`src/rtl/bootram_ctrl.sv`:
```
// Boot RAM controller: bridges picorv32 native memory requests and a byte-serial
// loader onto four byte-lane synchronous RAMs, holding the CPU in reset while loading.
module bootram_ctrl #(
    parameter logic [31:0] BASE_ADDR = 32'h0000_0000,
    parameter int unsigned ADDR_BITS = 13
) (
    input  logic        clk,
    input  logic        resetn,
    input  logic        mem_valid,
    input  logic [31:0] mem_addr,
    input  logic [31:0] mem_wdata,
    input  logic [3:0]  mem_wstrb,
    output logic        mem_ready,
    output logic [31:0] mem_rdata,
    output logic        ram_ce,
    output logic [3:0]  ram_wre,
    output logic [10:0] ram_ad,
    output logic [31:0] ram_din,
    input  logic [31:0] ram_dout,
    input  logic        ld_start,
    input  logic        ld_valid,
    input  logic [7:0]  ld_data,
    input  logic        ld_last,
    output logic        ld_ready,
    output logic        ld_done,
    output logic        cpu_resetn,
    output logic [2:0]  state_dbg
);

    typedef enum logic [2:0] {
        IDLE  = 3'd0,
        READ  = 3'd1,
        RESP  = 3'd2,
        WRITE = 3'd3,
        LOAD  = 3'd4
    } state_t;

    state_t      state_q, state_d;
    logic        ram_ce_q, ram_ce_d;
    logic [3:0]  ram_wre_q, ram_wre_d;
    logic [10:0] ram_ad_q, ram_ad_d;
    logic [31:0] ram_din_q, ram_din_d;
    logic        mem_ready_q, mem_ready_d;
    logic [31:0] mem_rdata_q, mem_rdata_d;
    logic        ld_done_q, ld_done_d;
    logic        cpu_resetn_q, cpu_resetn_d;
    logic [12:0] ld_ptr_q, ld_ptr_d;
    logic        hit;
    logic        unused_addr_lsbs;

    assign hit = mem_valid && (mem_addr[31:ADDR_BITS] == BASE_ADDR[31:ADDR_BITS]);
    assign unused_addr_lsbs = ^mem_addr[1:0];

    // Loader handshake: a byte moves on any cycle with ld_valid && ld_ready;
    // ld_data and ld_last are only looked at on such a cycle.
    always_comb begin
        state_d     = state_q;
        ram_ce_d    = ram_ce_q;
        ram_wre_d   = ram_wre_q;
        ram_ad_d    = ram_ad_q;
        ram_din_d   = ram_din_q;
        mem_ready_d = 1'b0;
        mem_rdata_d = mem_rdata_q;
        ld_done_d   = 1'b0;
        ld_ptr_d    = ld_ptr_q;

        case (state_q)
            IDLE: begin
                ram_ce_d  = 1'b0;
                ram_wre_d = 4'b0000;
                if (ld_start) begin
                    state_d  = LOAD;
                    ld_ptr_d = 13'd0;
                end else if (hit && !mem_ready_q) begin
                    // The ready cycle still shows mem_valid; skipping it avoids a repeat access.
                    ram_ce_d = 1'b1;
                    ram_ad_d = mem_addr[12:2];
                    if (mem_wstrb == 4'b0000) begin
                        state_d   = READ;
                        ram_wre_d = 4'b0000;
                    end else begin
                        state_d   = WRITE;
                        ram_wre_d = mem_wstrb;
                        ram_din_d = mem_wdata;
                    end
                end
            end
            READ: begin
                ram_ce_d = 1'b0;
                state_d  = RESP;
            end
            RESP: begin
                mem_rdata_d = ram_dout;
                mem_ready_d = 1'b1;
                state_d     = IDLE;
            end
            WRITE: begin
                ram_ce_d    = 1'b0;
                ram_wre_d   = 4'b0000;
                mem_ready_d = 1'b1;
                state_d     = IDLE;
            end
            LOAD: begin
                ram_ce_d  = 1'b0;
                ram_wre_d = 4'b0000;
                if (ld_valid) begin
                    ram_ce_d  = 1'b1;
                    ram_ad_d  = ld_ptr_q[12:2];
                    ram_wre_d = 4'b0001 << ld_ptr_q[1:0];
                    ram_din_d = {4{ld_data}};
                    ld_ptr_d  = ld_ptr_q + 13'd1;
                    if (ld_last) begin
                        state_d   = IDLE;
                        ld_done_d = 1'b1;
                    end
                end
            end
            default: begin
                state_d = IDLE;
            end
        endcase

        // Held low through the done pulse so the CPU starts only after the final byte lands.
        cpu_resetn_d = (state_d != LOAD) && !ld_done_d;
    end

    always_ff @(posedge clk or negedge resetn) begin
        if (!resetn) begin
            state_q      <= IDLE;
            ram_ce_q     <= 1'b0;
            ram_wre_q    <= 4'b0000;
            ram_ad_q     <= 11'd0;
            ram_din_q    <= 32'd0;
            mem_ready_q  <= 1'b0;
            mem_rdata_q  <= 32'd0;
            ld_done_q    <= 1'b0;
            cpu_resetn_q <= 1'b0;
            ld_ptr_q     <= 13'd0;
        end else begin
            state_q      <= state_d;
            ram_ce_q     <= ram_ce_d;
            ram_wre_q    <= ram_wre_d;
            ram_ad_q     <= ram_ad_d;
            ram_din_q    <= ram_din_d;
            mem_ready_q  <= mem_ready_d;
            mem_rdata_q  <= mem_rdata_d;
            ld_done_q    <= ld_done_d;
            cpu_resetn_q <= cpu_resetn_d;
            ld_ptr_q     <= ld_ptr_d;
        end
    end

    assign mem_ready  = mem_ready_q;
    assign mem_rdata  = mem_rdata_q;
    assign ram_ce     = ram_ce_q;
    assign ram_wre    = ram_wre_q;
    assign ram_ad     = ram_ad_q;
    assign ram_din    = ram_din_q;
    assign ld_ready   = (state_q == LOAD);
    assign ld_done    = ld_done_q;
    assign cpu_resetn = cpu_resetn_q;
    assign state_dbg  = state_q;

endmodule

```
`config.mk`:
```
export PLATFORM = asap7
export DESIGN_NAME = bootram_ctrl
export DESIGN_NICKNAME = d
export VERILOG_FILES = /design/src/rtl/bootram_ctrl.sv
export SDC_FILE = /design/constraint.sdc
export NUM_CORES = 1
export LEC_CHECK = 0
export BUFFER_PORTS_ARGS = -buffer_cell BUFx4_ASAP7_75t_R
export CAP_MARGIN = 25
export CORE_MARGIN = 1
export CORE_UTILIZATION = 40
export CORNER = BC
export CTS_CLUSTER_SIZE = 12
export DETAILED_ROUTE_END_ITERATION = 16
export PLACE_DENSITY = 0.76
export SETUP_SLACK_MARGIN = 10.0
export SYNTH_ARGS = -nofsm -noshare
export SYNTH_HDL_FRONTEND = slang
export SYNTH_SLANG_ARGS = --single-unit
```
`constraint.sdc`:
```
# times in ps, capacitances in fF
create_clock -name clk -period 330 [get_ports clk]
set_input_delay 16.5 -clock clk [delete_from_list [all_inputs] [get_ports clk]]
set_output_delay 16.5 -clock clk [all_outputs]
set_load 1 [all_outputs]
```
==> results of run 1 <==
final timing paths:
check	endpoint	slack [ps]	cells after the start
setup reg to reg	ram_ad[9]	51	5
hold reg to reg	ram_wre[3]	40	1
max in group asynchronous	ram_ad[10]	242	2
hold / removal	ld_done	-7	2
setup / recovery	ram_ad[9]	51	5
min in group clk	state_dbg[2]	3	4
routing by layer:
layer / share of wire, % / wire length, um / track usage, % / vias to the layer above
M2: 36 / 671 / 20.7 / 3332
M5: 5.5 / 103 / 3.40 / 0
M4: 13 / 248 / 4.09 / 97
M1: - / - / - / 2369
M7: 0 / 0 / 0 / -
M6: 0 / 0 / 0 / 0
M3: 46 / 858 / 17.4 / 440
worst max-delay path, stage by stage, from the launching register on:
cell and delay [ps]:
DFFASRHQNx1 67, INVx2 23, OR5x1 31, AO21x1 48, NOR2x1 64, OA21x2 28
area by class of cell:
cell class	count	area, um^2
flip-flops and latches	99	37.5
repair buffers	286	26.8
well taps	100	2.92
fillers	958	76.2
multi-input cells	307	29.9
clock inverters	2	0.175
inverters	97	4.26
tie cells	99	4.33
clock buffers	13	1.69
cells by family after synthesis:
kind of cell	count (synthesis)	share of synthesized area, %
other	1	0.0587
AO/OA/AOI/OAI	121	16.4
flip-flops	99	50.4
buffers and inverters	128	9.51
XOR/XNOR	3	0.646
AND/OR/NAND/NOR	183	23.0
power by group:
| part | internal, mW | total [mW] | switching [mW] | leakage (nW) |
|---|---|---|---|---|
| clock network | 0.135 | 0.285 | 0.150 | 1.54 |
| registers | 0.521 | 0.575 | 0.0540 | 10.9 |
| logic | 0.425 | 0.730 | 0.306 | 44.9 |
layout by cell type (no fill, tap or decap), drive strengths merged, types with 2 or more instances in the layout:
| master | instances |
|---|---|
| OR2 | 5 |
| AND5 | 2 |
| AO21 | 46 |
| AND2 | 52 |
| OR4 | 44 |
| OAI21 | 6 |
| OA211 | 5 |
| NOR2 | 46 |
| AOI21 | 14 |
| XOR2 | 2 |
| INV | 99 |
| BUF | 299 |
| AND3 | 9 |
| NOR3 | 3 |
| OR3 | 10 |
| TIEHI | 99 |
| OA21 | 47 |
| DFFASRHQN | 99 |
| NAND2 | 6 |
| OR5 | 5 |
flip-flops by register name, indices dropped and copies added (netlist names):
name / count
cpu_resetn: 1
ld_done: 1
ld_ptr_q: 13
mem_rdata: 32
mem_ready: 1
ram_ad: 11
ram_ce: 1
ram_din: 32
ram_wre: 4
state_dbg: 3
==> impl_metrics.csv, run 1 <==
group,metric,value,unit
status,outcome,"finished, violations left",
status,violations,"negative hold slack, max-slew violations",
sta,fin_ws,50.9,ps
power_and_ir_drop,leakagePower,57.4,nW
synthesis,synth_top_area_cell,"DFFASRHQNx1",
placement,dp_hpwl,1.35,mm
drt,vias,6238,
floorplan,die_w,15.7,um
synthesis,synth_top_cell_area_share,50.4,%
drt,routedWlPerCell,1.88,um
grt,grt_overflow,0,
placement,post_dp_cell_area,99.7,um^2
sta,max_clock_freq,3580,MHz
floorplan,start_util,40.6,%
clocking,cts_hold_buf,80,
power_and_ir_drop,finalPower,1.59,mW
placement,port_buffers,198,
clocking,post_cts_resized,0,
clocking,clk_latency,49,ps
sta,final.period_utilization,84.6,%
layout,postLayoutCoreUtil,58.5,%
sta,whs,-6.64,ps
synthesis,ys_seq_elements,99,
worst_hold_path,hp-class,"primary input to asynchronous set/reset pin",
grt,grt_use_total,9.23,%
clocking,cts_inserted_buffers,9,
synthesis,synthDistinctLibCells,30,
placement,placedCellCount,906,
layout,drive_above_1_share,46.3,%
drt,vias_per_cell,6.22,
clocking,cts_tree,"done",
layout,finalInstanceArea,108,um^2
layout,layout.cells.non_filler,1003,
synthesis,netlist_area,74.5,um^2
clocking,root_buffer,"BUFx4",
flow_run,cap_violations,0,
sta,worst_slew_pin_slew,328,ps
sta,setup_viol,0,
synthesis,synth_area_per_cell,0.139,um^2
sta,tns,0,ps
sta,clock_skew,3.88,ps
clocking,htreeDepth,3,
sta,rsz0062_at_grt,"false",
clocking,clkSinkCount,99,
synthesis,synthTopCellsByArea,"DFFASRHQNx1 (50%), OA21x2 (6.4%), AND2x2 (6.1%)",
sta,hold_viol,3,
clocking,clk_pin_slew_worst_paths,22,ps
worst_setup_path,arrival,316,ps
worst_setup_path,end_kind,"register",
grt,grt_max_degree,100,
floorplan,die_h,15.7,um
placement,place_ws,56.3,ps
floorplan,die-area,245,um^2
drt,drt_iter0_markers,154,
synthesis,synthArstFlopShare,100,%
drt,wirelength,1.88,mm
worst_setup_path,critPathMaxFanout,15,
power_and_ir_drop,powerDensity,14800,mW/mm^2
power_and_ir_drop,peakVddDrop,0.00499,V
synthesis,synth_top_cells_by_count,"DFFASRHQNx1 (99), INVx1 (96), AND2x2 (52)",
synthesis,synth_ff_type,"DFFASRHQNx1",
worst_setup_path,critPathKind,"register to register",
floorplan,core.rowCount,50,
layout,syn_to_final_growth,44.3,%
synthesis,yosysSeqAreaShare,50.4,%
synthesis,synth_warnings,1,
floorplan,core,184,um^2
drt,drcViolationCount,0,
clocking,cts_setup_buffers,0,
sta,layout_min_cycle_time,279,ps
worst_setup_path,worst_ep_required_time,367,ps
drt,antenna_left,0,
worst_setup_path,crit_path_start,"state_dbg[2]",
placement,globalplace.congestion,0.563,
sta,timing.slew.headroom,-2.52,%
synthesis,synth_most_common_cell,"DFFASRHQNx1",
grt,first_global_vias,5804,
floorplan,ioPinCount,201,
layout,nNetsFinal,1013,
synthesis,syn-instance-count,535,
worst_setup_path,r2r-start,"state_dbg[2]",
worst_setup_path,start_kind,"register",
layout,n_antenna_cell,0,
sta,drv_slew,18,
clocking,cts.path.max_buffers,2,
drt,detail_route.first_pass.iterations,3,
grt,grt_pass1_wl,2.91,mm
Note: power is estimated with default switching activity, not from simulation.
==> inputs of run 2 (changes only) <==
Settings changed: PLACE_DENSITY 0.76 to 0.78.
Clock period 330 ps to 250 ps, I/O delays scaled along.
==> run 2 against run 1 <==
The run now ends clean. Cell count rose by 2.1%. Utilization rose by 0.90 points. Critical path depth did not move. Die area did not move. Clock power rose by 17%. Sequential cell count did not move. Sequential share of layout area fell by 0.53 points. Final area rose by 1.5%. Register-to-register slack got worse by 26 ps. First-iteration DRC count fell by 3.9%. Largest cell class unchanged.
==> impl_metrics.csv, run 2 (same netlist as run 1, synthesis figures left out) <==
group,metric,value,unit
status,outcome,"complete, no violations",
clocking,cts_tree,"done",
clocking,htreeDepth,3,
grt,grt_use_total,9.20,%
layout,n_antenna_cell,0,
clocking,clk_latency,50,ps
placement,placedCellCount,912,
worst_setup_path,worst_ep_required_time,238,ps
worst_setup_path,r2r.worst_path.cells,6,
drt,drt_iter0_markers,148,
layout,nNetsFinal,1033,
grt,grt_pass1_wl,2.90,mm
power_and_ir_drop,finalPower,2.08,mW
grt,grt_max_degree,100,
sta,tns,0,ps
drt,dr_wl_m3,863,um
sta,setup_viol,0,
placement,globalplace.congestion,0.556,
drt,wirelength,1.86,mm
floorplan,start_util,40.6,%
drt,drcViolationCount,0,
worst_setup_path,path_cells,"BUFx3, OR2x2, INVx2, BUFx6f, BUFx4",
sta,whs,1.99,ps
sta,rsz0062_at_grt,"false",
worst_hold_path,hp-class,"primary input to register",
layout,layout.cells.non_filler,1024,
worst_hold_path,whs_path_depth,4,
layout,syn_to_final_growth,46.5,%
worst_setup_path,critPathMaxFanout,21,
sta,drv_slew,0,
floorplan,core,184,um^2
drt,vias_per_cell,6.12,
flow_run,cap_violations,0,
power_and_ir_drop,leakagePower,58.5,nW
placement,port_buffers,198,
floorplan,ioPinCount,201,
worst_setup_path,slowest_delay,48,ps
worst_setup_path,critPathSlowestCell,"DFFASRHQNx1",
grt,first_global_vias,5866,
sta,worst_slew_pin_slew,232,ps
floorplan,die-area,245,um^2
layout,drive_above_1_share,47.6,%
layout,layout_commonest_cell,"BUFx4",
layout,regArea,37.5,um^2
layout,fill_cells,964,
drt,routedWlPerCell,1.82,um
worst_setup_path,critPathKind,"register to output port",
floorplan,die_h,15.7,um
floorplan,core.rowCount,50,
worst_setup_path,end_kind,"output port",
worst_setup_path,r2r_end,"ram_din[31]",
clocking,clkSinkCount,99,
floorplan,die_w,15.7,um
worst_hold_path,hold_end,"mem_rdata[28]",
grt,grt_overflow,0,
sta,clock_skew,3.55,ps
worst_setup_path,start_kind,"register",
drt,dr_wl_m4,227,um
sta,final.period_utilization,90.8,%
clocking,root_buffer,"BUFx4",
placement,dp_hpwl,1.33,mm
worst_setup_path,arrival,214,ps
sta,hold_viol,0,
clocking,cts.path.max_buffers,2,
sta,max_clock_freq,4410,MHz
sta,layout_min_cycle_time,227,ps
sta,timing.slew.headroom,27.6,%
power_and_ir_drop,peakVddDrop,0.00537,V
layout,multiInputGateArea,29.9,um^2
clocking,cts_inserted_buffers,9,
worst_setup_path,regToRegSetupSlack,25,ps
clocking,clk_pin_slew_worst_paths,24,ps
layout,final_cell_mix,"BUFx4 (207), DFFASRHQNx1 (99), TIEHIx1 (99), INVx1 (95), BUFx2 (95)",
drt,antenna_left,0,
worst_setup_path,r2r-start,"state_dbg[2]",
power_and_ir_drop,powerDensity,19000,mW/mm^2
worst_hold_path,hp-start,"ram_dout[28]",
drt,vias,6268,
drt,detail_route.first_pass.iterations,5,
drt,m2Wirelength,656,um
==> run 2: cell types whose count changed in the layout (fill, tap and decap cells not counted), moves of 2 or more <==
cell    change
BUFx6f      +2
BUFx12      -3
BUFx2      +12
INVx4       +2
BUFx3       +6
==> run 2: per-stage QoR <==
step	instance area (um^2)	util, %	worst slack (ps)
after CTS	109	59.2	11.3
after global placement	100	54.6	28.9
final	109	59.4	23.1
after detailed placement	100	54.6	28.2
after global routing	109	59.4	16.9
after floorplan	78.8	-	51.0
==> run 2: routing by layer <==
| layer | global-route usage, % | part of all wire (%) | vias up |
|---|---|---|---|
| M1 | - | - | 2410 |
| M2 | 20.4 | 35 | 3329 |
| M3 | 17.4 | 46 | 415 |
| M4 | 3.62 | 12 | 114 |
| M5 | 3.97 | 6.2 | 0 |
| M6 | 0 | 0 | 0 |
| M7 | 0 | 0 | - |
==> run 2: worst max-delay path: cells and delay by family (launching register included) <==
kind	cells	cell delay, ps
buffers and inverters	4	88
AND/OR/NAND/NOR	1	20
flip-flops	1	48
==> run 2: layout make-up <==
type	instances	share of cell area (%)
flip-flops and latches	99	34.4
inverters	97	3.91
well taps	100	2.67
clock inverters	5	0.587
multi-input cells	307	27.4
repair buffers	306	26.1
clock buffers	11	1.07
tie cells	99	3.97
==> run 2: worst max-delay path by stage <==
stage,end,startpoint,cells after the start,slack (ps)
6_report,ld_ready,state_dbg[2],5,23
5_1_grt,ld_ready,state_dbg[2],5,17
4_1_cts,ld_ready,state_dbg[2],5,11
3_5_place_dp,ram_din[24],ld_start,7,28
3_3_place_gp,ram_din[28],ld_start,7,29
2_1_floorplan,ram_din[10],state_dbg[0],7,51
==> run 2: timing repair <==
item,4_1_cts,5_1_grt
hold buffers,87,7
hold endpoints to repair,54,7
endpoints found under the setup margin,1,1
resized for setup,0,1
setup buffers,2,0
gates cloned,0,0
==> run 2: where the power goes <==
| group | switching (mW) | internal [mW] |
|---|---|---|
| logic | 0.410 | 0.576 |
| clock network | 0.211 | 0.123 |
| registers | 0.0680 | 0.688 |
| total | 0.689 | 1.39 |
==> inputs of run 3 (changes only) <==
==> constraint.sdc (replaced) <==
# times in ps, capacitances in fF
create_clock -name clk -period 250 [get_ports clk]
set_input_delay 37.5 -clock clk [delete_from_list [all_inputs] [get_ports clk]]
set_output_delay 37.5 -clock clk [all_outputs]
set_load 1 [all_outputs]
==> run 3 against run 2 <==
Maximum frequency shrank 1.2%. Critical path depth shrank 1. Utilization shrank 3.5 points. Non-clock buffer count shrank 88. Count of clock-buffer cells in the layout grew 1. Wire length shrank 4.9%. Clock skew grew 0.48 ps. Via count shrank 6.1%. Sequential cell count is the same. Worst hold slack gained 2.1 ps. Power shrank 0.86%. Critical path type unchanged.
==> impl_metrics.csv, run 3 (same netlist as run 1, synthesis figures left out) <==
group,metric,value,unit
status,outcome,"complete, no violations",
worst_setup_path,r2r-start,"state_dbg[1]",
power_and_ir_drop,finalPower,2.06,mW
layout,n_antenna_cell,0,
worst_setup_path,critPathMaxFanout,6,
floorplan,core.rowCount,50,
sta,worst_slew_pin_slew,127,ps
clocking,root_buffer,"BUFx4",
drt,drcViolationCount,0,
drt,routedWlPerCell,1.90,um
worst_hold_path,whs_path_depth,3,
clocking,clkSinkCount,99,
clocking,cts.path.max_buffers,2,
worst_setup_path,worst_ep_required_time,213,ps
sta,max_clock_freq,4360,MHz
grt,grt_overflow,0,
sta,rsz0062_at_grt,"false",
worst_hold_path,hp-start,"ld_last",
power_and_ir_drop,powerDensity,20000,mW/mm^2
power_and_ir_drop,leakagePower,55.1,nW
drt,detail_route.first_pass.iterations,3,
drt,vias,5884,
worst_setup_path,arrival,192,ps
grt,grt_use_total,8.77,%
worst_hold_path,hp-class,"primary input to register",
placement,port_buffers,198,
worst_setup_path,end_kind,"output port",
worst_setup_path,r2r.worst_path.cells,6,
clocking,cts_tree,"done",
sta,drv_slew,0,
power_and_ir_drop,p_comb_share,46.5,%
floorplan,core,184,um^2
floorplan,die-area,245,um^2
power_and_ir_drop,peakVddDrop,0.00581,V
grt,grt_max_degree,51,
drt,antenna_left,0,
drt,drt_iter0_markers,142,
clocking,htreeDepth,3,
sta,tns,0,ps
clocking,cts_inserted_buffers,9,
worst_setup_path,regToRegSetupSlack,35,ps
power_and_ir_drop,internal-power,1.39,mW
power_and_ir_drop,swShare,32.5,%
layout,syn_to_final_growth,38.0,%
worst_setup_path,r2r_end,"ram_ad[0]",
power_and_ir_drop,power_switching,0.670,mW
layout,drive_above_1_share,42.0,%
sta,layout_min_cycle_time,230,ps
flow_run,cap_violations,0,
worst_setup_path,slowest_delay,61,ps
sta,clock_skew,4.03,ps
sta,hold_viol,0,
worst_setup_path,critPathSlowestCell,"DFFASRHQNx1",
layout,fill_cells,991,
floorplan,ioPinCount,201,
layout,nNetsFinal,945,
floorplan,die_h,15.7,um
sta,setup_viol,0,
layout,regArea,37.5,um^2
grt,first_global_vias,5536,
floorplan,die_w,15.7,um
power_and_ir_drop,pwr-share-seq,36.7,%
worst_setup_path,start_kind,"register",
grt,grt_pass1_wl,2.77,mm
drt,vias_per_cell,6.29,
layout,multiInputGateArea,29.9,um^2
floorplan,start_util,40.6,%
layout,final_cell_mix,"BUFx4 (207), DFFASRHQNx1 (99), TIEHIx1 (99), INVx1 (96), AND2x2 (52)",
layout,layout_commonest_cell,"BUFx4",
worst_setup_path,critPathKind,"register to output port",
power_and_ir_drop,p_clk_share,16.8,%
placement,globalplace.congestion,0.564,
worst_setup_path,path_cells,"NAND2x2, OR2x2, INVx1, BUFx4",
clocking,clk_pin_slew_worst_paths,22,ps
drt,wirelength,1.77,mm
sta,timing.slew.headroom,60.4,%
worst_hold_path,hold_end,"ld_done",
sta,final.period_utilization,91.8,%
placement,dp_hpwl,1.37,mm
clocking,clk_latency,49,ps
## run 3: cell count changes in the layout (fill, tap and decap cells not counted), sizes merged
cell	previous run	this run
BUF	317	230
INV	101	100
CKINVDC	1	0
## run 3: metal layers
| metal | routed length [um] | up-vias | track usage, % |
|---|---|---|---|
| M4 | 224 | 108 | 3.70 |
| M6 | 0 | 0 | 0 |
| M5 | 123 | 0 | 4.13 |
| M7 | 0 | - | 0 |
| M3 | 778 | 390 | 16.0 |
| M2 | 646 | 3153 | 19.6 |
| M1 | - | 2233 | - |
## run 3: stage by stage
| stage | std cells | util [%] | hold slack [ps] | cell area (um^2) | worst slack, ps |
|---|---|---|---|---|---|
| global route | 935 | 56.0 | 0.164 | 103 | 12.1 |
| global placement | 915 | 54.8 | 38.4 | 101 | 14.6 |
| detailed placement | 915 | 54.8 | 38.8 | 101 | 13.1 |
| floorplan | 633 | - | 20.6 | 78.8 | 48.7 |
| finish | 935 | 56.0 | 4.04 | 103 | 20.4 |
| CTS | 930 | 55.8 | 2.86 | 102 | 12.1 |
## run 3: power groups by stage
stage / clock network [mW] / registers [mW] / logic [mW]
2_1_floorplan: 0 / 0.762 / 0.578
5_1_grt: 0.367 / 0.763 / 0.996
6_report: 0.345 / 0.756 / 0.957
3_5_place_dp: 0 / 0.771 / 0.959
4_1_cts: 0.350 / 0.756 / 0.961
3_3_place_gp: 0 / 0.770 / 0.954
## run 3: how the worst max path moves through the flow
stage | startpoint | endpoint | slack [ps] | cells after the start
final | state_dbg[1] | ld_ready | 20 | 4
after global routing | state_dbg[1] | ld_ready | 12 | 4
after CTS | state_dbg[0] | ld_ready | 12 | 4
after detailed placement | ld_start | ram_ad[5] | 13 | 8
after global placement | ld_start | ram_ad[3] | 15 | 8
after floorplan | ld_start | ram_din[22] | 49 | 7
## run 3: critical path: cells and delay by family (launching register included)
kind	cells	cell delay, ps
buffers and inverters	2	41
and+or+nand+nor	2	40
DFF	1	61
## run 3: repair_timing
action,CTS,global route
pin swaps,0,1
endpoints found under the hold margin,0,1
hold buffers,0,1
gates resized for setup,1,0
setup buffers,0,4
endpoints found under the setup margin,1,1
## run 3: final cells by class
type / instances / area share (%)
sequential: 99 / 36.5
multi-input combinational: 307 / 29.1
timing repair buffer: 218 / 21.6
tie: 99 / 4.21
inverter: 97 / 4.14
tap: 100 / 2.83
clock buffer: 12 / 1.40
clock inverter: 3 / 0.255
